===== src/rtl/c_result_reader.sv =====
// Drains the NxN result matrix from the N column-banked BRAM C banks as a row-major
// valid/ready word stream, double-buffering whole rows so the stream has no gaps.
module c_result_reader #(
  parameter int unsigned N  = 16,
  parameter int unsigned DW = 32,
  parameter int unsigned AW = 8,
  localparam int unsigned RW = (N > 1) ? $clog2(N) : 1
) (
  input  logic            i_clk,
  input  logic            i_rst,
  input  logic            i_start,
  output logic            o_busy,
  output logic            o_done,
  output logic [N*AW-1:0] o_bram_c_addr,
  input  logic [N*DW-1:0] i_bram_c_rdata,
  output logic            o_out_valid,
  input  logic            i_out_ready,
  output logic [DW-1:0]   o_out_data,
  output logic [RW-1:0]   o_out_row,
  output logic [RW-1:0]   o_out_col,
  output logic            o_out_last
);

  localparam int unsigned FW = $clog2(N + 1);

  typedef enum logic [1:0] {StIdle, StRun, StDone} state_e;

  state_e          r_state;
  state_e          w_state_next;
  logic [FW-1:0]   r_fetch_row;
  logic            r_pending;
  logic            r_wr_slot;
  logic            r_rd_slot;
  logic [1:0]      r_full;
  logic [DW-1:0]   r_buf [2][N];
  logic [RW-1:0]   r_out_row;
  logic [RW-1:0]   r_out_col;

  logic w_run;
  logic w_issue;
  logic w_valid;
  logic w_hs;
  logic w_col_last;
  logic w_last_word;

  assign w_run       = (r_state == StRun);
  // Eligibility uses only registered flags, so a slot freed this cycle is reused next cycle.
  assign w_issue     = w_run && (r_fetch_row < FW'(N)) && !r_pending && !r_full[r_wr_slot];
  assign w_valid     = w_run && r_full[r_rd_slot];
  assign w_hs        = w_valid && i_out_ready;
  assign w_col_last  = (r_out_col == RW'(N - 1));
  assign w_last_word = w_col_last && (r_out_row == RW'(N - 1));

  always_comb begin
    w_state_next = r_state;
    unique case (r_state)
      StIdle:  if (i_start) w_state_next = StRun;
      StRun:   if (w_hs && w_last_word) w_state_next = StDone;
      StDone:  w_state_next = StIdle;
      default: w_state_next = StIdle;
    endcase
  end

  always_ff @(posedge i_clk) begin
    if (i_rst) begin
      r_state     <= StIdle;
      r_fetch_row <= '0;
      r_pending   <= 1'b0;
      r_wr_slot   <= 1'b0;
      r_rd_slot   <= 1'b0;
      r_full      <= 2'b00;
      r_out_row   <= '0;
      r_out_col   <= '0;
    end else begin
      r_state <= w_state_next;
      if (r_state == StIdle && i_start) begin
        r_fetch_row <= '0;
        r_pending   <= 1'b0;
        r_wr_slot   <= 1'b0;
        r_rd_slot   <= 1'b0;
        r_full      <= 2'b00;
        r_out_row   <= '0;
        r_out_col   <= '0;
      end else if (w_run) begin
        if (w_issue) begin
          r_pending   <= 1'b1;
          r_fetch_row <= r_fetch_row + FW'(1);
        end
        if (r_pending) begin
          r_pending         <= 1'b0;
          r_full[r_wr_slot] <= 1'b1;
          r_wr_slot         <= ~r_wr_slot;
        end
        if (w_hs) begin
          if (w_col_last) begin
            r_out_col         <= '0;
            r_out_row         <= r_out_row + RW'(1);
            r_full[r_rd_slot] <= 1'b0;
            r_rd_slot         <= ~r_rd_slot;
          end else begin
            r_out_col <= r_out_col + RW'(1);
          end
        end
      end
    end
  end

  // Row storage carries data only; validity lives in r_full, so no reset is needed here.
  always_ff @(posedge i_clk) begin
    if (w_run && r_pending) begin
      for (int i = 0; i < int'(N); i++) begin
        r_buf[r_wr_slot][i] <= i_bram_c_rdata[i*DW +: DW];
      end
    end
  end

  always_comb begin
    o_bram_c_addr = '0;
    if (w_issue) begin
      for (int i = 0; i < int'(N); i++) begin
        o_bram_c_addr[i*AW +: AW] = AW'(r_fetch_row);
      end
    end
  end

  assign o_busy      = (r_state != StIdle);
  assign o_done      = (r_state == StDone);
  assign o_out_valid = w_valid;
  assign o_out_data  = w_valid ? r_buf[r_rd_slot][r_out_col] : '0;
  assign o_out_row   = w_valid ? r_out_row : '0;
  assign o_out_col   = w_valid ? r_out_col : '0;
  assign o_out_last  = w_valid && w_last_word;

endmodule


===== config.mk =====
export PLATFORM = ihp-sg13g2
export DESIGN_NAME = c_result_reader
export DESIGN_NICKNAME = d
export VERILOG_FILES = /design/src/rtl/c_result_reader.sv
export SDC_FILE = /design/constraint.sdc
export NUM_CORES = 1
export LEC_CHECK = 0
export BUFFER_PORTS_ARGS = -buffer_cell sg13g2_buf_2
export CORE_ASPECT_RATIO = 0.9
export CORE_MARGIN = 20
export CORE_UTILIZATION = 45
export CTS_CLUSTER_SIZE = 7
export DETAILED_ROUTE_END_ITERATION = 8
export PLACE_DENSITY_LB_ADDON = 0.3
export SKIP_CTS_REPAIR_TIMING = 1
export SLEW_MARGIN = 20
export SYNTH_ARGS = -nofsm -noshare
export SYNTH_HDL_FRONTEND = slang
export SYNTH_SLANG_ARGS = --single-unit
export TNS_END_PERCENT = 10

===== constraint.sdc =====
create_clock -name i_clk -period 2.8 [get_ports i_clk]
set_input_delay 0.28 -clock i_clk [delete_from_list [all_inputs] [get_ports i_clk]]
set_output_delay 0.28 -clock i_clk [all_outputs]
set_load 0.05 [all_outputs]

# Word-level counts from Yosys, hierarchy flattened
# Memories as Yosys holds them, arrays and structs flattened. A register that Yosys moved wholly into a read port is not among the register bits.
# Cells that the tools add are included.
op_classes:
  addsub: 3
  order_cmp: 6
  eq_ne: 6
  muxes: 31
  n_bitwise: 6
  reduce_logical: 22
ops:
  columns: ["cell", "count"]
  rows:
  - ["32-bit binary-select mux with 4-bit select", 1]
  - ["125-bit 2-to-1 mux", 1]
  - ["32-bit 2-to-1 mux", 3]
  - ["2-bit 2-to-1 mux", 8]
  - ["1-bit logical AND", 12]
  - ["1-bit 2-to-1 mux", 12]
  - ["4-bit 2-to-1 mux", 3]
  - ["4-bit by 1-bit adder with 4-bit output, second input constant", 2]
  - ["4-bit == test, second input constant", 2]
  - ["2-bit AND reduction", 4]
  - ["5-bit by 1-bit adder with 5-bit output, second input constant", 1]
  - ["5-bit >= comparator, second input constant", 1]
  - ["5-bit less-than comparator, second input constant", 1]
  - ["4-bit NOT with 5-bit output", 1]
  - ["1-bit by 2-bit less-than comparator with 1-bit output, second input constant", 2]
  - ["2-bit case mux with 2 select lines", 1]
  - ["3-bit AND reduction", 1]
  - ["2-bit bitwise AND", 1]
  - ["1-bit demux with 1-bit select", 2]
  - ["2-bit by 1-bit == test with 1-bit output, second input constant", 1]
  - ["2-bit == test, second input constant", 1]
  - ["1-bit >= comparator, second input constant", 2]
  - ["1-bit zero test", 2]
  - ["2-bit zero test", 1]
  - ["other kinds (7)", 8]
word_totals:
  reg_bits: 20
  mem_bits_rw: 1024
  elab_cells: 83
  mem_count: 1
mem_list:
  columns: ["name", "depth", "width", "read_ports", "rd_ports_with_merged_regs", "wr", "line", "text"]
  rows:
  - ["r_buf", 2, 512, 1, 1, 1, "35", "logic [DW-1:0] r_buf [2][N];"]

# Depth between registers and ports, before layout
# Gate-level depths: netlist of run 1.
logic_depth:
  ltp_word: 12
  depth_mapped: 9
  ltp_nobuf: 4

# Worst setup path after synthesis of run 1
# OpenSTA, ideal clock, no wires.
synth_path:
  path_kind: "flip-flop to output port"
  start: "reg r_state[0]"
  end: "out o_out_last"
  t_arrival_ns: 1.517
  slack_ns: 1.003
  path_stages_with_launch: 9
  path_cell_list: "dfrbpq_1 buf_8 nor2b_2 buf_8 and2_1 buf_1 buf_2 nand2_1 nor4_1"
synth_via:
  elab_chain_cells: 3
synth_lines:
  columns: ["element", "line", "text"]
  rows:
  - ["start: declaration", "28", "state_e r_state;"]
  - ["start signal: assignment", "66", "r_state <= StIdle;"]
  - ["start signal: assignment", "75", "r_state <= w_state_next;"]
  - ["2-bit by 1-bit == test with 1-bit output", "46", "assign w_run = (r_state == StRun);"]
  - ["1-bit logical AND", "49", "assign w_valid = w_run && r_full[r_rd_slot];"]
  - ["named net o_out_valid", "16", "output logic o_out_valid,"]
  - ["1-bit logical AND", "132", "assign o_out_last = w_valid && w_last_word;"]
  - ["end: declaration", "21", "output logic o_out_last"]
# The timed path passes the listed nets, and every way through them passes these cells.

==> impl_metrics.ini, run 1 <==
[synthesis]
synth_seq_cells = 1045
ys_types = 35
synth_top_area_cell = dfrbpq_1
synth_area_mm2 = 0.0877
syn_avg_cell_area_um2 = 29.2
synth_ff_type = dfrbpq_1
ys_top_cells_by_count = mux2_1 (1,063), dfrbpq_1 (1,045), mux4_1 (254), buf_1 (140), a22oi_1 (110)
ys_seq_area_frac = 0.584
synth_area_leaders = dfrbpq_1 (58%), mux2_1 (22%), mux4_1 (11%), buf_8 (2.3%), buf_4 (1.4%)
yosysWarnings = 1
synth_cells = 3004
synth.most_common_cell = mux2_1
synth_top_area_frac = 0.584

[global_routing]
grt_pass1_vias = 31900
antenna_found_initial = 4
grt_pass1_wl_mm = 278
grt_max_degree = 17
grt_util_all_layers = 0.108
overflow = 0

[cells_and_area]
instances_no_fill = 5405
multi_input_area_mm2 = 0.0318
area_delta_synth_final_pct = 33.4
nNetsFinal = 5910
design_area_mm2 = 0.117
drive_above_1_share = 0.175
fillCellCount = 8746
seq_area_mm2 = 0.0512

[routing]
drtPass1Iterations = 4
vias = 30600
finalWirelength_mm = 207
vias_per_cell = 5.67
drc = 0
ant_nets = 0
wire_per_inst_um = 38.4
wl_metal2_mm = 104
dr_wl_metal4_mm = 3.05
drt_iter0_markers = 1212
metal3_length_mm = 100

[die]
dieArea_mm2 = 0.232
ios = 688
core_area_mm2 = 0.193
die_y_um = 459
die_w_um = 505
rows = 110
start_util = 0.454
nWellTaps = 0

[power]
power_density_mw_per_mm2 = 387
power_frac_seq = 0.548
swShare = 0.169
p_int_mw = 37.6
switchingPower_mw = 7.67
ir_drop_v = 0.0103
clkPwrFrac = 0.350
combPwrFrac = 0.102
p_leak_nw = 5870

[worst_setup_path]
worstSetupStartpointType = flop
rr_endpoint = r_buf[0][398]
critPathCaptureType = output port
rrSetupSlack_ns = 1.04
required_ns = 2.52
worstReg2RegStart = r_state[0]
reg2reg_depth = 8
arrival_ns = 2.37
cp_max_fo = 8
setup.worst_path.class = reg2out

[clock_network]
cts_root_buf = buf_16
clock_sinks = 1045
tritoncts = done
cts_made_buffers = 199
htreeDepth = 5
cts_buffer_depth = 4
clk_pin_slew_ns = 0.02
worstSkewPairLatency_ns = 0.42

[place]
dp_hpwl_mm = 164
dp.cells = 4721
numPortBuffers = 623
place.gp.congestion = 0.574
place_area_mm2 = 0.0996

[sta]
hold_viol_final = 0
rsz0062_at_grt = true
max_freq_mhz = 377
clock_skew_ns = 0.0137
fin_crit_ns = 2.65
min_period_over_period = 0.947
fanout_violations = 1
worstMarginPinSlew_ns = 0.675
maxSlewViolCount = 0
relSlewSlack = 0.731
setup_tns_ns = 0
setup_viol = 0

[min_path]
holdPathStages = 2
holdPathEnd = r_buf[0][100]
hold_path_class = in2reg
min_from = i_bram_c_rdata[388]

[outcome]
status = finished, violations left
violations = max-fanout violations

[flow_run]
maxCapViolCount = 0
metal layers:
layer   GRT usage  part of all wire
Metal2      0.240              0.50
Metal3      0.195              0.48
Metal5          0          0.000067
Metal4    0.00143             0.015
kinds of logic after synthesis:
family                 Yosys count  synth area share
AO/OA/AOI/OAI                  145            0.0174
XOR/XNOR                         8           0.00132
buffers and inverters          372            0.0544
flip-flops                    1045             0.584
multiplexers                  1317             0.330
other                            2          0.000165
AND/OR/NAND/NOR                115            0.0130
registers in the layout, indices dropped and copies added, names as in the netlist, named ones only:
name and cells:
r_state 2, r_rd_slot 1, r_full 2, r_wr_slot 1, r_out_col 4, r_out_row 4
r_fetch_row 5, r_pending 1, r_buf 1024
worst max-delay path: stages (launching register included):
cell,delay (ns)
dfrbpq_2,0.24
buf_8,0.13
buf_16,0.09
buf_4,0.13
buf_4,0.19
mux4_1,0.29
a22oi_1,0.24
nand4_1,0.42
buf_4,0.21
power groups by stage:
stage / sequential (mW) / combinational, mW / clock [mW]
after floorplan: 24.5 / 3.09 / 0
after global placement: 24.9 / 4.09 / 0
after detailed placement: 25.0 / 4.14 / 0
after CTS: 24.8 / 4.19 / 15.9
after global routing: 25.1 / 4.99 / 16.5
final: 24.8 / 4.61 / 15.9
worst max-delay path by stage:
stage | to | cells after the start | slack (ns)
CTS | o_out_data[4] | 9 | -0.25
global route | o_out_data[14] | 9 | -0.07
finish | o_out_data[14] | 8 | 0.15
floorplan | o_out_last | 8 | 1.00
detailed placement | o_out_data[4] | 9 | 0.28
global placement | o_out_data[4] | 9 | 0.31
area by class of cell:
type                    count  area share
diodes                      2   0.0000930
multi-input cells        1585       0.271
repair buffers           1444       0.140
tie cells                1109      0.0688
flip-flops and latches   1045       0.438
clock buffers             210      0.0814
inverters                  10    0.000465
placed cells by master, fill, tap and decap left out, types with 6 or more instances in the layout:
| cell type | Yosys | final |
|---|---|---|
| a21oi_1 | 8 | 8 |
| a22oi_1 | 110 | 110 |
| and2_1 | 31 | 31 |
| buf_1 | 140 | 248 |
| buf_16 | 0 | 211 |
| buf_2 | 53 | 682 |
| buf_4 | 84 | 36 |
| buf_8 | 85 | 9 |
| dfrbpq_1 | 1045 | 1044 |
| dlygate4sd3_1 | 0 | 468 |
| inv_1 | 10 | 10 |
| mux2_1 | 1063 | 1063 |
| mux4_1 | 254 | 254 |
| nand2_1 | 6 | 6 |
| nand3_1 | 6 | 6 |
| nand4_1 | 20 | 20 |
| nor2_1 | 20 | 20 |
| o21ai_1 | 24 | 24 |
| tiehi | 1 | 1045 |
| tielo | 1 | 64 |
| xnor2_1 | 6 | 6 |
metrics by stage:
stage / hold slack [ns] / power (mW) / setup WS, ns / utilization
global placement: 0.280 / 29.0 / 0.306 / 0.515
CTS: -0.0600 / 45.0 / -0.251 / 0.564
detailed placement: 0.283 / 29.1 / 0.280 / 0.515
floorplan: 0.260 / 27.6 / 1.00 / -
finish: 0.0887 / 45.3 / 0.148 / 0.605
global route: -0.00478 / 46.5 / -0.0699 / 0.605
No activity file was read; power rests on OpenSTA's default activity.
==> inputs of run 2 (changes only) <==
--- a/config.mk
+++ b/config.mk
@@ -5,8 +5,9 @@
 export SDC_FILE = /design/constraint.sdc
 export NUM_CORES = 1
 export LEC_CHECK = 0
+export ABC_AREA = 1
 export BUFFER_PORTS_ARGS = -buffer_cell sg13g2_buf_2
-export CORE_ASPECT_RATIO = 0.9
+export CORE_ASPECT_RATIO = 1.25
 export CORE_MARGIN = 20
 export CORE_UTILIZATION = 45
 export CTS_CLUSTER_SIZE = 7
@@ -17,4 +18,4 @@
 export SYNTH_ARGS = -nofsm -noshare
 export SYNTH_HDL_FRONTEND = slang
 export SYNTH_SLANG_ARGS = --single-unit
-export TNS_END_PERCENT = 10
+export TNS_END_PERCENT = 20
==> impl_metrics.ini, run 2 <==
[worst_setup_path]
critPathCaptureType = output port
cp_max_fo = 8
arrival_ns = 2.32
reg2reg_depth = 8
worstSetupStartpointType = flop
required_ns = 2.52
worstReg2RegStart = r_out_col[1]
setup.worst_path.class = reg2out
rrSetupSlack_ns = 0.69

[outcome]
violations = max-fanout violations
status = finished, violations left

[global_routing]
grt_max_degree = 17
grt_util_all_layers = 0.126
grt_pass1_vias = 46300
antenna_found_initial = 40
grt_pass1_wl_mm = 363
overflow = 0

[synthesis]
synth_top_area_cell = dfrbpq_1
synth_area_mm2 = 0.0973
synth_ff_type = dfrbpq_1
syn_avg_cell_area_um2 = 15.6
yosysWarnings = 1
ys_top_cells_by_count = dfrbpq_1 (1,045), nand2_1 (971), a21oi_1 (947), nor2_1 (915), inv_1 (554)
synth.most_common_cell = dfrbpq_1
synth_seq_cells = 1045
synth_area_leaders = dfrbpq_1 (53%), a21oi_1 (8.8%), nand2_1 (7.2%), nor2_1 (6.8%), o21ai_1 (4.8%)
ys_types = 26
synth_top_area_frac = 0.526
synth_cells = 6241
ys_seq_area_frac = 0.526

[routing]
wire_per_inst_um = 30.2
drt_iter0_markers = 3040
vias_per_cell = 5.55
ant_nets = 0
drc = 0
drtPass1Iterations = 5
vias = 48800
finalWirelength_mm = 265

[min_path]
holdPathEnd = r_buf[0][5]
holdPathStages = 3
hold_path_class = in2reg
min_from = i_bram_c_rdata[485]

[power]
ir_drop_v = 0.0397
finalPower_mw = 44.1
combPwrFrac = 0.102
p_int_mw = 35.7
p_leak_nw = 6410
power_frac_seq = 0.536
clkPwrFrac = 0.362
switchingPower_mw = 8.46
swShare = 0.192
power_density_mw_per_mm2 = 351

[sta]
min_period_over_period = 0.930
max_freq_mhz = 384
relSlewSlack = 0.750
clock_skew_ns = 0.0159
rsz0062_at_grt = true
maxSlewViolCount = 0
setup_viol = 0
setup_ws_ns = 0.196
hold_viol_final = 0
worstMarginPinSlew_ns = 0.626
fanout_violations = 1
fin_crit_ns = 2.60

[cells_and_area]
largest_register_ffs = 1024
final_common_cell = tiehi
design_area_mm2 = 0.126
instances_no_fill = 8783
drive_above_1_share = 0.121
area_delta_synth_final_pct = 29.4
nNetsFinal = 9287
max_flop_register = r_buf
layout_common_cells = tiehi (1,045), dfrbpq_1 (1,044), a21oi_1 (944)
final_util = 0.589
top_regs = r_buf x1024, r_fetch_row x5

[place]
dp_slack_ns = 0.257
place.gp.congestion = 0.566
numPortBuffers = 623
dp.cells = 8121
place_area_mm2 = 0.108
dp_hpwl_mm = 211

[clock_network]
cts_made_buffers = 199
clk_pin_slew_ns = 0.02
htreeDepth = 5
tritoncts = done
clock_sinks = 1045
cts_root_buf = buf_16
worstSkewPairLatency_ns = 0.44
cts_buffer_depth = 4

[die]
nWellTaps = 0
dieArea_mm2 = 0.255
die_w_um = 456
core_area_mm2 = 0.214
die_y_um = 560
ios = 688
start_util = 0.455
rows = 136

[flow_run]
maxCapViolCount = 0
run 2: worst max-delay path, cell delays in order (launching register included):
cell and delay, ns:
dfrbpq_1 0.32, nand2_2 0.22, buf_2 0.20, buf_1 0.25
a21oi_1 0.12, nor3_1 0.06, nand2_1 0.07, nand3_1 0.34
nand2_2 0.18, buf_8 0.13
run 2: worst max path at each step:
stage | startpoint | to | depth (start not counted)
after CTS | flop | o_out_data[9] | 13
after floorplan | r_state[0] | o_bram_c_addr[107] | 8
final | r_out_col[1] | o_out_data[3] | 9
after global placement | flop | o_out_data[28] | 13
after detailed placement | flop | o_out_data[9] | 13
after global routing | r_out_col[0] | o_out_data[29] | 11
run 2: power groups by stage:
stage	sequential, mW	clock (mW)	combinational [mW]
final	23.6	16.0	4.51
after floorplan	23.4	0	2.83
after global routing	23.8	16.6	5.05
after global placement	23.7	0	3.85
after detailed placement	23.7	0	3.96
after CTS	23.6	16.0	4.00
run 2: routing by layer:
layer	vias up	global-route usage	wire length (µm)
Metal5	-	0.000396	565
Metal4	84	0.00527	11500
Metal3	1548	0.210	119000
Metal2	22400	0.295	134000
Metal1	24700	-	-
run 2: logic make-up (layout without fill, tap and decap cells):
kind of cell,Yosys count,after routing,synth area share
DFF,1045,1045,0.526
other,2,1112,0.000149
AOI/OAI and AO/OA,1458,1458,0.136
muxes,126,126,0.0235
xor gates and xnor gates,2,2,0.000298
and+or+nand+nor,2472,2472,0.196
buffers and inverters,1136,2568,0.118
run 2: through the flow:
step	hold WS, ns	setup TNS, ns
global placement	0.287	0
detailed placement	0.291	0
CTS	-0.132	-3.78
global route	0.000441	-0.0536
finish	0.0491	0
floorplan	0.272	0
run 2: final cells by class:
class	count	area, µm²
tie cells	1109	8050
inverters	561	3090
diodes	3	16.3
repair buffers	1797	19200
flip-flops and latches	1045	51200
clock buffers	210	9530
fillers	11100	87800
multi-input cells	4058	34800
==> inputs of run 3 (changes only) <==
--- a/config.mk
+++ b/config.mk
@@ -5,7 +5,7 @@
 export SDC_FILE = /design/constraint.sdc
 export NUM_CORES = 1
 export LEC_CHECK = 0
-export ABC_AREA = 1
+export ABC_AREA = 0
 export BUFFER_PORTS_ARGS = -buffer_cell sg13g2_buf_2
 export CORE_ASPECT_RATIO = 1.25
 export CORE_MARGIN = 20
@@ -13,6 +13,7 @@
 export CTS_CLUSTER_SIZE = 7
 export DETAILED_ROUTE_END_ITERATION = 8
 export PLACE_DENSITY_LB_ADDON = 0.3
+export SETUP_SLACK_MARGIN = 0.5
 export SKIP_CTS_REPAIR_TIMING = 1
 export SLEW_MARGIN = 20
 export SYNTH_ARGS = -nofsm -noshare
==> impl_metrics.ini, run 3 (same netlist as run 1, synthesis figures left out) <==
[routing]
drc = 0
drtPass1Iterations = 5
wl_metal2_mm = 107
drt_iter0_markers = 1354
dr_wl_metal4_mm = 3.90
metal3_length_mm = 102
vias_per_cell = 5.70
finalWirelength_mm = 212
vias = 30500
ant_nets = 0
wire_per_inst_um = 39.6

[sta]
maxSlewViolCount = 0
relSlewSlack = 0.797
min_period_over_period = 0.883
whs_ns = 0.0694
hold_viol_final = 0
clock_skew_ns = 0.0180
fanout_violations = 1
worstMarginPinSlew_ns = 0.508
max_freq_mhz = 405
rsz0062_at_grt = true
fin_crit_ns = 2.47
setup_ws_ns = 0.328
setup_viol = 0

[global_routing]
grt_max_degree = 17
grt.metal4_usage = 0.000784
overflow = 0
grt_util_all_layers = 0.111
metal2_usage = 0.251
use_metal3 = 0.198
grt_pass1_wl_mm = 285
grt.busiest_layer = Metal2
antenna_found_initial = 8
grt_pass1_vias = 32000

[cells_and_area]
area_delta_synth_final_pct = 32.9
max_flop_register = r_buf
antenna_cells = 0
seq_area_mm2 = 0.0512
multi_input_area_mm2 = 0.0318
nNetsFinal = 5862
drive_above_1_share = 0.185
final_common_cell = mux2_1
fillCellCount = 8717
layout_common_cells = mux2_1 (1,058), tiehi (1,045), dfrbpq_1 (1,039)
top_regs = r_buf x1024, r_fetch_row x5
largest_register_ffs = 1024
final_util = 0.606

[worst_setup_path]
worstSetupStartpointType = flop
arrival_ns = 2.19
required_ns = 2.52
critPathCaptureType = output port
worstReg2RegStart = r_out_col[1]
cp_max_fo = 8
setup.worst_path.class = reg2out

[die]
ios = 688
nWellTaps = 0
die_w_um = 435
core_area_mm2 = 0.192
dieArea_mm2 = 0.232
die_y_um = 534
start_util = 0.456
rows = 129

[clock_network]
htreeDepth = 5
cts_made_buffers = 199
cts_buffer_depth = 4
cts_root_buf = buf_16
worstSkewPairLatency_ns = 0.43
clock_sinks = 1045
tritoncts = done
clk_pin_slew_ns = 0.02

[min_path]
min_from = i_bram_c_rdata[74]
hold_path_class = in2reg

[power]
ir_drop_v = 0.00643
power_density_mw_per_mm2 = 388
p_leak_nw = 5830

[place]
place.gp.congestion = 0.605
dp_slack_ns = 0.382
numPortBuffers = 623
dp_hpwl_mm = 167

[flow_run]
maxCapViolCount = 0

[outcome]
status = finished, violations left
violations = max-fanout violations
## run 3: cell types whose count changed in the layout (fill, tap and decap cells not counted), moves of 254 or more
cell,previous run,this run
o21ai_1,511,24
nor2_1,915,19
inv_1,553,9
mux4_1,0,254
a21oi_1,944,8
buf_1,567,239
nand2_1,942,5
mux2_1,126,1058
## run 3: critical path, stage by stage, from the launching register on
cell      delay (ns)
dfrbpq_2        0.24
buf_8           0.13
buf_8           0.11
buf_8           0.11
mux4_1          0.26
a22oi_1         0.27
nand4_1         0.43
buf_4           0.22
## run 3: per-layer routing
| metal | share of wire | vias to the layer above |
|---|---|---|
| Metal1 | - | 15900 |
| Metal2 | 0.50 | 14200 |
| Metal3 | 0.48 | 417 |
| Metal4 | 0.018 | 6 |
| Metal5 | 0.00020 | - |
## run 3: worst paths after layout
kind	end	slack, ns	cells past startpoint
max	o_out_data[11]	0.33	7
min	r_buf[1][426]	0.07	2
max reg2reg	r_state[0]	0.80	8
min reg2reg	r_fetch_row[4]	0.28	2
## run 3: layout make-up
cell class / instances / share of cell area
Clock buffer: 210 / 0.0817
Inverter: 10 / 0.000483
Multi-Input combinational cell: 1585 / 0.273
Sequential cell: 1045 / 0.439
Tie cell: 1109 / 0.0691
Timing Repair Buffer: 1396 / 0.137
## run 3: stage by stage
stage               power (mW)  area [µm²]  setup TNS, ns  cells
detailed placement        29.1       99500              0   4719
global route              46.5      117000              0   5355
global placement          29.0       99500              0   4719
floorplan                 27.6       95800              0   4111
CTS                       44.9      109000          -1.02   4929
finish                    45.3      117000              0   5355
## run 3: report_power, final
group | internal, mW | total [mW] | switching [mW]
registers | 23.8 | 24.9 | 1.10
logic | 2.92 | 4.49 | 1.57
clock network | 10.9 | 15.9 | 4.96
